File: src/rtl/muldiv_seq.sv
// Iterative MULT/DIV sequencer owning HI/LO; stalls the pipe while busy.
// Optional MULDIV_SEQ_EARLY_OUT_EN: zero-multiplier and divide-by-zero early exit.
`timescale 1ns/1ps
module muldiv_seq #(
  parameter int WIDTH = 32
) (
  input  logic             clk,
  input  logic             rst,
  input  logic             i_MD_start,
  input  logic [2:0]       i_MD_op,
  input  logic [WIDTH-1:0] i_MD_a,
  input  logic [WIDTH-1:0] i_MD_b,
  input  logic             i_MD_flush,
  input  logic             i_MD_read,
  output logic             o_MD_busy,
  output logic             o_MD_stall,
  output logic             o_MD_done,
  output logic [WIDTH-1:0] o_MD_hi,
  output logic [WIDTH-1:0] o_MD_lo
);

  localparam int CW = $clog2(WIDTH);
  localparam logic [CW-1:0] CNT_TOP = CW'(WIDTH - 1);

  typedef enum logic [1:0] {
    IDLE,
    CALC,
    FIX
  } state_t;

  state_t             state;
  logic [CW-1:0]      cnt;
  logic [2*WIDTH-1:0] acc;
  logic [WIDTH-1:0]   opd;
  logic               is_div;
  logic               neg_q;
  logic               neg_r;
  logic               dz;
  logic               done_q;
  logic [WIDTH-1:0]   hi_q;
  logic [WIDTH-1:0]   lo_q;

  logic               sgn_op;
  logic               md_op;
  logic               a_neg;
  logic               b_neg;
  logic [WIDTH-1:0]   a_mag;
  logic [WIDTH-1:0]   b_mag;
  logic [WIDTH-1:0]   rem;
  logic [WIDTH-1:0]   quo;
  logic [WIDTH:0]     m_sum;
  logic [WIDTH:0]     d_trial;
  logic [2*WIDTH-1:0] m_next;
  logic [2*WIDTH-1:0] d_next;

  assign sgn_op = ~i_MD_op[0];
  assign md_op  = ~i_MD_op[2];
  assign a_neg  = sgn_op & i_MD_a[WIDTH-1];
  assign b_neg  = sgn_op & i_MD_b[WIDTH-1];
  assign a_mag  = a_neg ? -i_MD_a : i_MD_a;
  assign b_mag  = b_neg ? -i_MD_b : i_MD_b;
  assign rem    = acc[2*WIDTH-1:WIDTH];
  assign quo    = acc[WIDTH-1:0];

  // upper half is partial product (mul) or remainder (div)
  always_comb begin
    m_sum   = {1'b0, rem} + (acc[0] ? {1'b0, opd} : '0);
    m_next  = {m_sum, acc[WIDTH-1:1]};
    d_trial = {rem, acc[WIDTH-1]} - {1'b0, opd};
    d_next  = d_trial[WIDTH] ? {acc[2*WIDTH-2:0], 1'b0}
                             : {d_trial[WIDTH-1:0], acc[WIDTH-2:0], 1'b1};
  end

`ifdef MULDIV_SEQ_EARLY_OUT_EN
  logic [WIDTH-1:0] mask;
  assign mask = (WIDTH'(1) << cnt) - WIDTH'(1);
`endif

  always_ff @(posedge clk or posedge rst) begin
    if (rst) begin
      state  <= IDLE;
      cnt    <= '0;
      acc    <= '0;
      opd    <= '0;
      is_div <= 1'b0;
      neg_q  <= 1'b0;
      neg_r  <= 1'b0;
      dz     <= 1'b0;
      done_q <= 1'b0;
      hi_q   <= '0;
      lo_q   <= '0;
    end else if (i_MD_flush) begin
      state  <= IDLE;
      done_q <= 1'b0;
    end else begin
      done_q <= 1'b0;
      unique case (state)
        IDLE: begin
          if (i_MD_start && !done_q) begin
            unique case (1'b1)
              md_op: begin
                is_div <= i_MD_op[1];
                neg_q  <= a_neg ^ b_neg;
                neg_r  <= a_neg;
                dz     <= i_MD_op[1] & (i_MD_b == '0);
                opd    <= i_MD_op[1] ? b_mag : a_mag;
                acc    <= {{WIDTH{1'b0}}, (i_MD_op[1] ? a_mag : b_mag)};
                cnt    <= CNT_TOP;
                state  <= CALC;
`ifdef MULDIV_SEQ_EARLY_OUT_EN
                if (i_MD_b == '0) begin
                  acc   <= {(i_MD_op[1] ? a_mag : '0), {WIDTH{1'b0}}};
                  state <= FIX;
                end
`endif
              end
              (i_MD_op == 3'd4): hi_q <= i_MD_a;
              (i_MD_op == 3'd5): lo_q <= i_MD_a;
              default: ;
            endcase
          end
        end
        CALC: begin
          acc <= is_div ? d_next : m_next;
          cnt <= cnt - CW'(1);
          if (cnt == '0) state <= FIX;
`ifdef MULDIV_SEQ_EARLY_OUT_EN
          // remaining iterations would only shift; do them at once
          if (!is_div && cnt != '0 && (m_next[WIDTH-1:0] & mask) == '0) begin
            acc   <= m_next >> cnt;
            state <= FIX;
          end
`endif
        end
        FIX: begin
          if (is_div) begin
            lo_q <= dz ? '1 : (neg_q ? -quo : quo);
            hi_q <= neg_r ? -rem : rem;
          end else begin
            {hi_q, lo_q} <= neg_q ? -acc : acc;
          end
          done_q <= 1'b1;
          state  <= IDLE;
        end
        default: state <= IDLE;
      endcase
    end
  end

  assign o_MD_busy  = (state != IDLE);
  assign o_MD_stall = o_MD_busy & (i_MD_start | i_MD_read);
  assign o_MD_done  = done_q;
  assign o_MD_hi    = hi_q;
  assign o_MD_lo    = lo_q;

endmodule

File: config.mk
export PLATFORM = ihp-sg13g2
export DESIGN_NAME = muldiv_seq
export DESIGN_NICKNAME = d
export VERILOG_FILES = /design/src/rtl/muldiv_seq.sv
export SDC_FILE = /design/constraint.sdc
export NUM_CORES = 1
export LEC_CHECK = 0
export BUFFER_PORTS_ARGS = -buffer_cell sg13g2_buf_2
export CAP_MARGIN = 40
export CORE_MARGIN = 35
export CORE_UTILIZATION = 62
export DETAILED_ROUTE_END_ITERATION = 10
export PLACE_DENSITY = 0.83
export SLEW_MARGIN = 30
export SYNTH_ARGS = -nofsm -noshare
export SYNTH_HDL_FRONTEND = slang
export SYNTH_SLANG_ARGS = --single-unit
File: constraint.sdc
create_clock -name clk -period 4.7 [get_ports clk]
set_clock_uncertainty 0.1 [all_clocks]
set_input_delay 0.235 -clock clk [delete_from_list [all_inputs] [get_ports clk]]
set_output_delay 0.235 -clock clk [all_outputs]
set_load 0.02 [all_outputs]
Word-level counts from Yosys, hierarchy flattened
Cells that the tools add are included.
{ "totals": {"reg_bits": 172, "input_bits": 72, "output_inout_bits": 67, "wordCells": 84} }
{ "op_classes": {"n_addsub": 8, "n_eq_ne": 11, "muxes": 32, "bitwise_logic": 9, "reduce_logical": 13} }
{ "ops": {"columns": ["operator", "n"], "rows": [
  ["$mux W32", 14],
  ["$mux W64", 5],
  ["$neg A32 Y32", 4],
  ["$pmux W32 S2", 2],
  ["$pmux W64 S2", 1],
  ["$neg A64 Y64", 1],
  ["$add A32 B32 Y33", 1],
  ["$sub A33 B32 Y33", 1],
  ["$logic_not A32 Y1", 1],
  ["$reduce_and A4 Y1", 4],
  ["$mux W5", 2],
  ["$pmux W5 S2", 1],
  ["$ne A3 B3 Y1 const B", 3],
  ["$mux W2", 4],
  ["$ne A2 B2 Y1 const B", 4],
  ["$eq A3 B3 Y1 const B", 2],
  ["$reduce_bool A2 Y1", 3],
  ["$logic_not A5 Y1", 1],
  ["$sub A5 B1 Y5 const B", 1],
  ["$and A1 B1 Y1", 4],
  ["$pmux W2 S2", 1],
  ["$not A1 Y1", 3],
  ["$reduce_and A3 Y1", 1],
  ["$eq A2 B1 Y1 const B", 1],
  ["7 further kinds", 8]
]} }

Depth between registers and ports, before layout
Gate-level depths: netlist of run 1.
{ "depth": {"ltp_word": 7, "depth_mapped": 22, "ltp_nobuf": 15} }

Least setup slack after synthesis of run 1
OpenSTA, ideal clock, no wires.
{ "synth_path": {"path_kind": "reg-to-reg", "startpoint": "reg acc[1]", "endpoint": "reg hi_q[21] (netlist: o_MD_hi[21])", "setup_ns": 0.122, "t_arrival_ns": 2.697, "required_ns": 4.478, "path_slack_ns": 1.781, "path_stages_with_launch": 23, "path_buffers": 7, "period_less_slack_ns": 2.919, "cell_sequence": "dfrbpq_1 buf_8 nor4_2 nand4_1 buf_4 or4_1 buf_4 nor4_2 nand4_1 buf_4 or4_1 or4_1 buf_4 nor3_2 nand2b_2 o21ai_1 buf_8 nand4_1 buf_4 o21ai_1 xor2_1 o21ai_1 mux2_1"} }
{ "synth_via": {"elab_chain_cells": 4} }
{ "synth_rtl": {"columns": ["element", "line_no", "source"], "rows": [
  ["start: declaration", "33", "logic [2*WIDTH-1:0] acc;"],
  ["start signal: assignment", "107", "acc <= {{WIDTH{1'b0}}, (i_MD_op[1] ? a_mag : b_mag)};"],
  ["start signal: assignment", "124", "acc <= is_div ? d_next : m_next;"],
  ["$neg A64 Y64", "140", "{hi_q, lo_q} <= neg_q ? -acc : acc;"],
  ["$mux W64", "140", null],
  ["$mux W32", "136", "if (is_div) begin"],
  ["$pmux W32 S2", "97", "unique case (state)"],
  ["end signal: assignment", "117", "(i_MD_op == 3'd4): hi_q <= i_MD_a;"],
  ["end signal: assignment", "138", "hi_q <= neg_r ? -rem : rem;"],
  ["end signal: assignment", "140", null],
  ["end: declaration", "40", "logic [WIDTH-1:0] hi_q;"]
]} }
Every way passes these cells.
A chain may end at the register's enable or synchronous reset.

Worst setup path in the final report of run 1
{ "layout_path": {"startpoint": "reg acc[1]", "endpoint": "reg hi_q[6] (netlist: o_MD_hi[6])"} }
The elaborated chain is that of the path after synthesis.

==> flow_metrics.tcl, run 1 <==
set metrics [dict create \
    yosysSeqAreaShare_pct 29.5 \
    reg2regPathDepth 17 \
    cts_sinks 172 \
    cts_buffers 49 \
    cts_root_buf "buf_8" \
    post-dp-hpwl_mm 60.5 \
    violations "fanout limit" \
    wl_metal4_mm 7.78 \
    detailed_place.area_um2 29200 \
    wl_metal2_mm 33.6 \
    fp.dieArea_um2 80900 \
    power_leakage_nw 1050 \
    cp_data_required_time_ns 4.84 \
    drv_slew 0 \
    worst_slew_pin_slew_ns 0.503 \
    mostFrequentLayoutCell "o21ai_1" \
    clock_latency_ns 0.38 \
    fin_util_pct 69.4 \
    ys.flop_type "dfrbpq_1" \
    antenna_found_initial 0 \
    die_h_um 284 \
    drc 0 \
    hold_violations 0 \
    r2r_start "acc[1]$_DFFE_PP0P_" \
    fill_cells 2124 \
    ant_nets 0 \
    drt-total-wl_mm 74.4 \
    cts.clk_slew.worst_paths_ns 0.03 \
    numPortBuffers 138 \
    syn_inst 2242 \
    syn2layout_area_growth_pct 8.31 \
    vias 16917 \
    overflow 0 \
    path_depth 17 \
    pre_cts_ws_ns 1.23 \
    worst-path-buf-inv 2 \
    vias_per_cell 7.07 \
    first_global_vias 15864 \
    relSlewSlack_pct 80.0 \
    crit_path_top_delay_cell "or4_1" \
    synth_area_per_cell_um2 12.7 \
    finalWorstSetupSlack_ns 1.06 \
    cts_tree "done" \
    holdWs_ns 0.0181 \
    grt_pass1_wl_mm 112 \
    htree_num_levels 5 \
    start_util_pct 64.1 \
    end_kind "flop" \
    final_area_um2 30900 \
    power_density_nw_per_um2 193 \
    reg2reg_to "o_MD_hi[6]$_DFFE_PP0P_" \
    nWellTaps 0 \
    drv_fanout 1 \
    core_um2 44500 \
    grt_max_degree 17 \
    setup_viol 0 \
    clk_path_buf_depth 3 \
    status "complete, but fails checks" \
    fmaxAchievable_mhz 275 \
    cp_max_fo 8 \
    die-width_um 284 \
    min_period_ns 3.64 \
    path_cells "nor4_2 -> nand4_1 -> or4_1 -> nor4_2 -> nand4_1 -> or4_1 -> or4_1 -> nor3_2 -> nand2b_2 -> o21ai_1 -> buf_1 -> buf_1 -> o21ai_1 -> xnor2_1 -> nor2_1 -> a21oi_1 -> o21ai_1" \
    syn_nets 2314 \
    start_kind "flop" \
    tns_ns 0 \
    io_pins 139 \
    r2r_slack_ns 1.06 \
    synth.distinct_cells 33 \
    metal3_length_mm 32.9 \
    fin_total_pwr_mw 5.95 \
    nets 2455 \
    track_usage_pct 11.7 \
    worstSetupPathType "flop to flop" \
    cap_viol_max_count 0 \
    worst_ep_arrival_time_ns 3.78 \
    num_rows 55 \
    gp_congestion 0.547 \
    worstHoldStart "i_MD_a[14]" \
    final_cells 2393 \
    hp-class "input pin to flop" \
    diodes 0 \
    first_pass_iters 5 \
    drt-wirelength-per-cell_um 31.1 \
    crit_family "simple AND/OR/NAND/NOR gates" \
    drive_above_1_share_pct 8.23 \
    startpoint "acc[1]$_DFFE_PP0P_" \
    place_inst 2326 \
    rsz0062_at_grt "no" \
    final_cell_mix "o21ai_1 (284), nand2_1 (283), buf_1 (220)" \
    slowest_delay_ns 0.32 \
    synth-seq-cells 172 \
    finalCritPeriodShare_pct 77.4 \
    syn_area_um2 28500 \
    irDropWorstVdd_mv 3.09 \
    crit_end "o_MD_hi[6]$_DFFE_PP0P_" \
    ctsResizeCount 0 \
    dr.first_iter.drc_count 1505 \
    yosys_warnings 1 \
]
## synth_stat cells, types with 8 or more instances
master | number | area [um^2]
o21ai_1 | 284 | 2580
nand2_1 | 283 | 2050
buf_1 | 236 | 1710
dfrbpq_1 | 172 | 8430
a21oi_1 | 167 | 1520
xnor2_1 | 160 | 2320
nor2_1 | 159 | 1150
inv_1 | 101 | 550
mux2_1 | 83 | 1510
a22oi_1 | 60 | 651
xor2_1 | 59 | 856
a21o_1 | 52 | 660
nand2b_1 | 48 | 435
nor3_1 | 48 | 435
a221oi_1 | 45 | 653
and2_1 | 45 | 408
nor2b_1 | 42 | 381
nand3_1 | 40 | 363
or2_1 | 30 | 272
buf_2 | 25 | 227
nor4_1 | 22 | 240
nand4_1 | 19 | 207
and3_1 | 13 | 165
buf_4 | 11 | 160
or3_1 | 9 | 114
or4_1 | 8 | 116
## logic make-up (layout without fill, tap and decap cells)
logic type | count (synthesis) | after routing | share of synthesized area, %
simple gates | 784 | 784 | 23.3
compound gates | 609 | 609 | 21.3
buf+inv | 375 | 526 | 9.45
xor+xnor | 219 | 219 | 11.1
flops | 172 | 172 | 29.5
mux | 83 | 83 | 5.28
## cell type report
| class | instances | area (um^2) | share of cell area [%] |
|---|---|---|---|
| clock buffer | 49 | 1500 | 4.87 |
| clock inverter | 12 | 65.3 | 0.211 |
| sequential | 172 | 8430 | 27.3 |
| timing repair buffer | 364 | 2950 | 9.54 |
| inverter | 101 | 550 | 1.78 |
| multi-input combinational | 1695 | 17400 | 56.3 |
## per-layer routing
layer / global-route usage, % / part of all wire [%] / vias to the layer above
Metal2: 28.2 / 45 / 7817
Metal3: 18.5 / 44 / 1114
Metal4: 1.29 / 10 / 23
Metal5: 0 / 0.19 / -
Metal1: - / - / 7963
## registers in the layout, summed over array words and instances (netlist names)
signal	flops
o_MD_done	1
dz	1
is_div	1
o_MD_hi	32
o_MD_lo	32
neg_r	1
opd	32
state	2
cnt	5
neg_q	1
acc	64
## where the power goes
part / internal, mW / total [mW] / switching (mW)
Sequential: 2.37 / 2.59 / 0.225
Clock: 1.02 / 1.54 / 0.518
Combinational: 0.711 / 1.83 / 1.11
## how the worst min path moves through the flow
| stage | end | slack, ns | depth (start not counted) |
|---|---|---|---|
| final | o_MD_hi[14]$_DFFE_PP0P_ | 0.02 | 3 |
| after global routing | o_MD_hi[14]$_DFFE_PP0P_ | 0.002 | 3 |
| after CTS | o_MD_hi[14]$_DFFE_PP0P_ | 0.0002 | 3 |
| after detailed placement | opd[21]$_DFFE_PP0P_ | 0.18 | 2 |
| after global placement | opd[21]$_DFFE_PP0P_ | 0.17 | 2 |
| after floorplan | dz$_DFFE_PP0P_ | 0.16 | 2 |
## worst reg2reg max path: stages, from the launching register on
cell,delay (ns)
dfrbpq_1,0.25
nor4_2,0.25
nand4_1,0.29
or4_1,0.32
nor4_2,0.23
nand4_1,0.27
or4_1,0.27
or4_1,0.21
nor3_2,0.12
nand2b_2,0.08
o21ai_1,0.24
buf_1,0.24
buf_1,0.22
o21ai_1,0.10
xnor2_1,0.11
nor2_1,0.08
a21oi_1,0.05
o21ai_1,0.10
## what timing repair did
item,4_1_cts,5_1_grt
hold buffers,5,1
setup endpoints to repair,0,0
setup buffers,0,0
endpoints found under the hold margin,5,1
Power figures use the tool's default switching activity.
==> run 2, diff against run 1 <==
==> constraint.sdc (replaced) <==
create_clock -name clk -period 3.4 [get_ports clk]
set_clock_uncertainty 0.1 [all_clocks]
set_input_delay 0.17 -clock clk [delete_from_list [all_inputs] [get_ports clk]]
set_output_delay 0.17 -clock clk [all_outputs]
set_load 0.02 [all_outputs]
==> flow_metrics.tcl, run 2 (synthesis gave the netlist of run 1 again) <==
set metrics [dict create \
    status "complete, but fails checks" \
    violations "fanout limit" \
    hp-class "input pin to flop" \
    first_pass_iters 5 \
    hold_violations 0 \
    power_leakage_nw 1030 \
    min_period_ns 3.20 \
    crit_end "o_MD_hi[6]$_DFFE_PP0P_" \
    startpoint "acc[1]$_DFFE_PP0P_" \
    die_h_um 284 \
    end_kind "flop" \
    setup_viol 0 \
    cts_sinks 172 \
    clk_path_buf_depth 3 \
    core_um2 44500 \
    cp_data_required_time_ns 3.54 \
    drt-total-wl_mm 75.2 \
    worstHoldStart "i_MD_b[0]" \
    syn2layout_area_growth_pct 9.59 \
    start_util_pct 64.1 \
    reg2reg_to "o_MD_hi[6]$_DFFE_PP0P_" \
    vias_per_cell 7.05 \
    nWellTaps 0 \
    reg2regPathDepth 18 \
    numPortBuffers 138 \
    clock_latency_ns 0.38 \
    cts_tree "done" \
    fmaxAchievable_mhz 313 \
    fin_util_pct 70.2 \
    antenna_found_initial 0 \
    finalCritPeriodShare_pct 94.1 \
    vias 17057 \
    worst_ep_arrival_time_ns 3.34 \
    htree_num_levels 5 \
    mostFrequentLayoutCell "o21ai_1" \
    drive_above_1_share_pct 8.72 \
    path_cells "nor4_2 -> nand4_1 -> or4_1 -> nor4_2 -> nand4_1 -> or4_1 -> or4_1 -> nor3_2 -> nand2b_2 -> o21ai_1 -> buf_2 -> buf_2 -> buf_2 -> o21ai_1 -> xnor2_1 -> nor2_1 -> a21oi_1 -> o21ai_1" \
    slowest_delay_ns 0.26 \
    largest_reg_flops 64 \
    start_kind "flop" \
    nets 2483 \
    tns_ns 0 \
    crit_path_top_delay_cell "or4_1" \
    drc 0 \
    dr.first_iter.drc_count 1395 \
    first_global_vias 15880 \
    final_area_um2 31300 \
    num_rows 55 \
    detailed_place.area_um2 29300 \
    irDropWorstVdd_mv 7.99 \
    power_density_nw_per_um2 265 \
    cts.clk_slew.worst_paths_ns 0.03 \
    finalWorstSetupSlack_ns 0.201 \
    track_usage_pct 11.8 \
    place_inst 2334 \
    cap_viol_max_count 0 \
    fp.dieArea_um2 80900 \
    drv_fanout 1 \
    cts_root_buf "buf_8" \
    grt_pass1_wl_mm 113 \
    worst_slew_pin_slew_ns 0.502 \
    post-dp-hpwl_mm 60.3 \
    io_pins 139 \
    drt-wirelength-per-cell_um 31.1 \
    drv_slew 0 \
    diodes 0 \
    final_cells 2421 \
    overflow 0 \
    cp_max_fo 8 \
    grt_max_degree 17 \
    cts_buffers 49 \
    pre_cts_ws_ns 0.107 \
    relSlewSlack_pct 80.0 \
    ant_nets 0 \
    r2r_start "acc[1]$_DFFE_PP0P_" \
    worstSetupPathType "flop to flop" \
    final_cell_mix "o21ai_1 (284), nand2_1 (283), buf_1 (226)" \
    die-width_um 284 \
    regMostFlops "acc" \
    gp_congestion 0.550 \
    r2r_slack_ns 0.20 \
]
run 2: cell types whose count changed in the layout (fill, tap and decap cells not counted), sizes merged:
cell	previous run	this run
buf	407	423
dlygate4sd3	6	18
run 2: cell type report:
cell class	instances	area (um^2)
clock buffer	49	1500
timing repair buffer	392	3290
clock inverter	12	65.3
multi-input combinational	1695	17400
inverter	101	552
sequential	172	8430
fill	2114	13300
run 2: layer usage:
| metal | part of all wire (%) | GRT usage [%] | vias to the layer above | routed length, um |
|---|---|---|---|---|
| Metal5 | 0.19 | 0 | - | 145 |
| Metal2 | 45 | 28.8 | 7837 | 34000 |
| Metal3 | 44 | 18.5 | 1184 | 33000 |
| Metal4 | 11 | 1.06 | 30 | 8130 |
| Metal1 | - | - | 8006 | - |
run 2: critical path, delay by kind of cell (launching register included):
family / cells / cell delay, ns
xor gates and xnor gates: 1 / 0.12
buffers and inverters: 3 / 0.42
and+or+nand+nor: 10 / 1.78
AOI/OAI and AO/OA: 4 / 0.39
DFF: 1 / 0.24
run 2: worst min path at each step:
stage	to	slack, ns	depth (start not counted)
3_3_place_gp	o_MD_hi[16]$_DFFE_PP0P_	0.17	2
6_report	opd[0]$_DFFE_PP0P_	0.03	4
4_1_cts	o_MD_hi[3]$_DFFE_PP0P_	0.0001	5
3_5_place_dp	opd[27]$_DFFE_PP0P_	0.18	2
2_1_floorplan	dz$_DFFE_PP0P_	0.16	2
5_1_grt	opd[0]$_DFFE_PP0P_	0.01	4
run 2: through the flow:
stage | total power, mW | hold slack [ns]
2_1_floorplan | 5.37 | 0.163
3_3_place_gp | 5.96 | 0.173
3_5_place_dp | 6.05 | 0.176
4_1_cts | 8.19 | 0.000125
5_1_grt | 8.61 | 0.0103
6_report | 8.28 | 0.0250
run 2: repair_timing:
| item | 4_1_cts | 5_1_grt |
|---|---|---|
| endpoints found under the setup margin | 0 | 42 |
| resized for setup | 0 | 5 |
| endpoints found under the hold margin | 18 | 0 |
| setup buffers | 0 | 8 |
| hold buffers | 18 | 0 |
run 2: where the power goes:
part | internal (mW) | switching, mW | total [mW]
combinational | 1.01 | 1.55 | 2.56
sequential | 3.27 | 0.318 | 3.59
clock | 1.41 | 0.726 | 2.13
==> run 3, diff against run 2 <==
--- a/config.mk
+++ b/config.mk
@@ -5,11 +5,13 @@
 export SDC_FILE = /design/constraint.sdc
 export NUM_CORES = 1
 export LEC_CHECK = 0
+export ABC_AREA = 1
 export BUFFER_PORTS_ARGS = -buffer_cell sg13g2_buf_2
 export CAP_MARGIN = 40
 export CORE_MARGIN = 35
 export CORE_UTILIZATION = 62
 export DETAILED_ROUTE_END_ITERATION = 10
+export GPL_TIMING_DRIVEN = 0
 export PLACE_DENSITY = 0.83
 export SLEW_MARGIN = 30
 export SYNTH_ARGS = -nofsm -noshare
==> flow_metrics.tcl, run 3 <==
set metrics [dict create \
    switchingPower_mw 7.70 \
    relSlewSlack_pct 81.7 \
    track_usage_pct 17.8 \
    diodes 0 \
    largest_reg_flops 64 \
    synth_most_common_cell "nand2_1" \
    final_cell_mix "buf_1 (829), nand2_1 (255), inv_1 (251)" \
    antenna_found_initial 0 \
    drt-total-wl_mm 128 \
    power_density_nw_per_um2 460 \
    io_pins 139 \
    highest_layer "Metal5" \
    htree_num_levels 5 \
    nWellTaps 0 \
    switching_share_pct 46.1 \
    nets 3215 \
    finalWorstSetupSlack_ns -0.966 \
    fin_total_pwr_mw 16.7 \
    grt_pass1_wl_mm 154 \
    drc 0 \
    detailed_place.area_um2 28200 \
    min_period_ns 4.37 \
    rsz0062_at_grt "yes" \
    drt-wirelength-per-cell_um 40.6 \
    first_global_vias 19931 \
    combPwrFrac_pct 60.3 \
    cts_sinks 172 \
    syn_inst 2210 \
    p_seq_share_pct 26.2 \
    end_kind "flop" \
    syn2layout_area_growth_pct 39.0 \
    gp_congestion 0.601 \
    finalCritPeriodShare_pct 128 \
    num_rows 53 \
    cts_buffers 49 \
    drive_above_1_share_pct 15.4 \
    post-dp-hpwl_mm 68.9 \
    cap_viol_max_count 0 \
    dr.first_iter.drc_count 4522 \
    wl_metal4_mm 35.4 \
    synth.distinct_cells 35 \
    start_util_pct 63.6 \
    die-width_um 275 \
    ys.flop_type "dfrbpq_1" \
    crit_top_cell "nor2_2" \
    cp_max_fo 5 \
    worstSetupPathType "flop to flop" \
    final_cells 3153 \
    ys_top_cells_by_count "nand2_1 (340), inv_1 (260), a21oi_1 (257)" \
    first_pass_iters 6 \
    syn_nets 2282 \
    yosys_warnings 1 \
    synth_area_per_cell_um2 11.8 \
    slowest_delay_ns 0.20 \
    cts.clk_slew.worst_paths_ns 0.04 \
    clk_path_buf_depth 3 \
    cts_tree "done" \
    fmaxAchievable_mhz 229 \
    wl_metal2_mm 42.0 \
    hp-class "input pin to flop" \
    violations "fanout limit, setup timing" \
    fill_cells 1112 \
    crit_path_top_delay_cell "a22oi_1" \
    worst_slew_pin_slew_ns 0.458 \
    irDropWorstVdd_mv 13.9 \
    yosysSeqAreaShare_pct 32.3 \
    final_area_um2 36300 \
    setup_viol 96 \
    pre_cts_ws_ns -0.781 \
    metal3_length_mm 45.0 \
    regMostFlops "acc" \
    ant_nets 0 \
    die_h_um 275 \
    status "complete, but fails checks" \
    grt_max_degree 17 \
    synth_area_leaders "dfrbpq_1 (32%), nand2_1 (9.4%), a21oi_1 (8.9%)" \
    place_inst 2465 \
    overflow 0 \
    worst_ep_arrival_time_ns 4.48 \
    synth_area_leader_cell "dfrbpq_1" \
    clockPowerShare_pct 13.5 \
    tns_ns -56.33 \
    clock_latency_ns 0.40 \
    syn_area_um2 26100 \
    hold_violations 0 \
    power_leakage_nw 681 \
    cts_root_buf "buf_8" \
    drv_fanout 1 \
    yosys.area.top_type_share_pct 32.3 \
    vias 24868 \
    start_kind "flop" \
    core_um2 41100 \
    p_int_mw 9.01 \
    cp_data_required_time_ns 3.52 \
    vias_per_cell 7.89 \
    mostFrequentLayoutCell "buf_1" \
    drv_slew 0 \
    numPortBuffers 116 \
    fp.dieArea_um2 75800 \
    synth-seq-cells 172 \
]
## run 3: cell type report
class                           instances  area (um^2)  area share, %
Multi-Input combinational cell       1581        15200           41.9
Sequential cell                       172         8440           23.2
Timing Repair Buffer                  890         7710           21.2
Buffer                                179         1800           4.96
Inverter                              270         1570           4.33
Clock buffer                           49         1500           4.14
Clock inverter                         12         65.3          0.180
## run 3: power by group through the flow
stage                     clock, mW  combinational [mW]  sequential, mW
after floorplan                   0                4.22            4.38
after global placement            0                6.02            4.26
after detailed placement          0                6.47            4.27
after CTS                      2.13                7.73            4.26
after global routing           2.28                10.3            4.40
final                          2.26                10.1            4.38
## run 3: stage by stage
step / util (%) / hold WS, ns
6_report: 88.4 / 0.0256
5_1_grt: 88.4 / 0.00564
4_1_cts: 83.3 / 0.00591
3_5_place_dp: 68.6 / 0.186
3_3_place_gp: 66.2 / 0.180
2_1_floorplan: - / 0.171
## run 3: critical path: cells and delay by family, from the launching register on
kind	cells	cell delay (ns)
buf+inv	6	0.55
simple gates	30	2.91
compound gates	3	0.44
flops	1	0.19
## run 3: final timing paths
path                                              start                 endpoint  slack [ns]  cells after the start
worst max-delay path                 acc[1]$_DFFE_PP0P_  o_MD_hi[31]$_DFFE_PP0P_       -0.97                     39
worst min-delay path                         i_MD_a[28]  o_MD_lo[28]$_DFFE_PP0P_        0.03                      3
worst max register to register       acc[1]$_DFFE_PP0P_  o_MD_hi[31]$_DFFE_PP0P_       -0.97                     39
worst min register to register  o_MD_hi[21]$_DFFE_PP0P_  o_MD_hi[21]$_DFFE_PP0P_        0.20                      2
max in group asynchronous                           rst   o_MD_hi[0]$_DFFE_PP0P_        1.78                      7
min in group asynchronous                           rst      opd[30]$_DFFE_PP0P_        0.32                      4
## run 3: metal layers
layer   GRT usage [%]  vias to the layer above
Metal5          0.704                        -
Metal4           7.85                      860
Metal1              -                     9307
Metal3           25.9                     4120
Metal2           38.7                    10581
## run 3: logic make-up after synthesis
kind of cell | share of synthesized area [%]
compound gates | 23.4
mux | 0.0695
xor+xnor | 5.72
flops | 32.3
buf+inv | 12.2
simple gates | 26.4
## run 3: repair_timing
action / 4_1_cts / 5_1_grt
resized for setup: 92 / 208
cloned: 0 / 0
pin swaps: 43 / 101
endpoints found under the setup margin: 74 / 90
setup buffers: 488 / 263
hold endpoints to repair: 60 / 1
hold buffers: 46 / 1
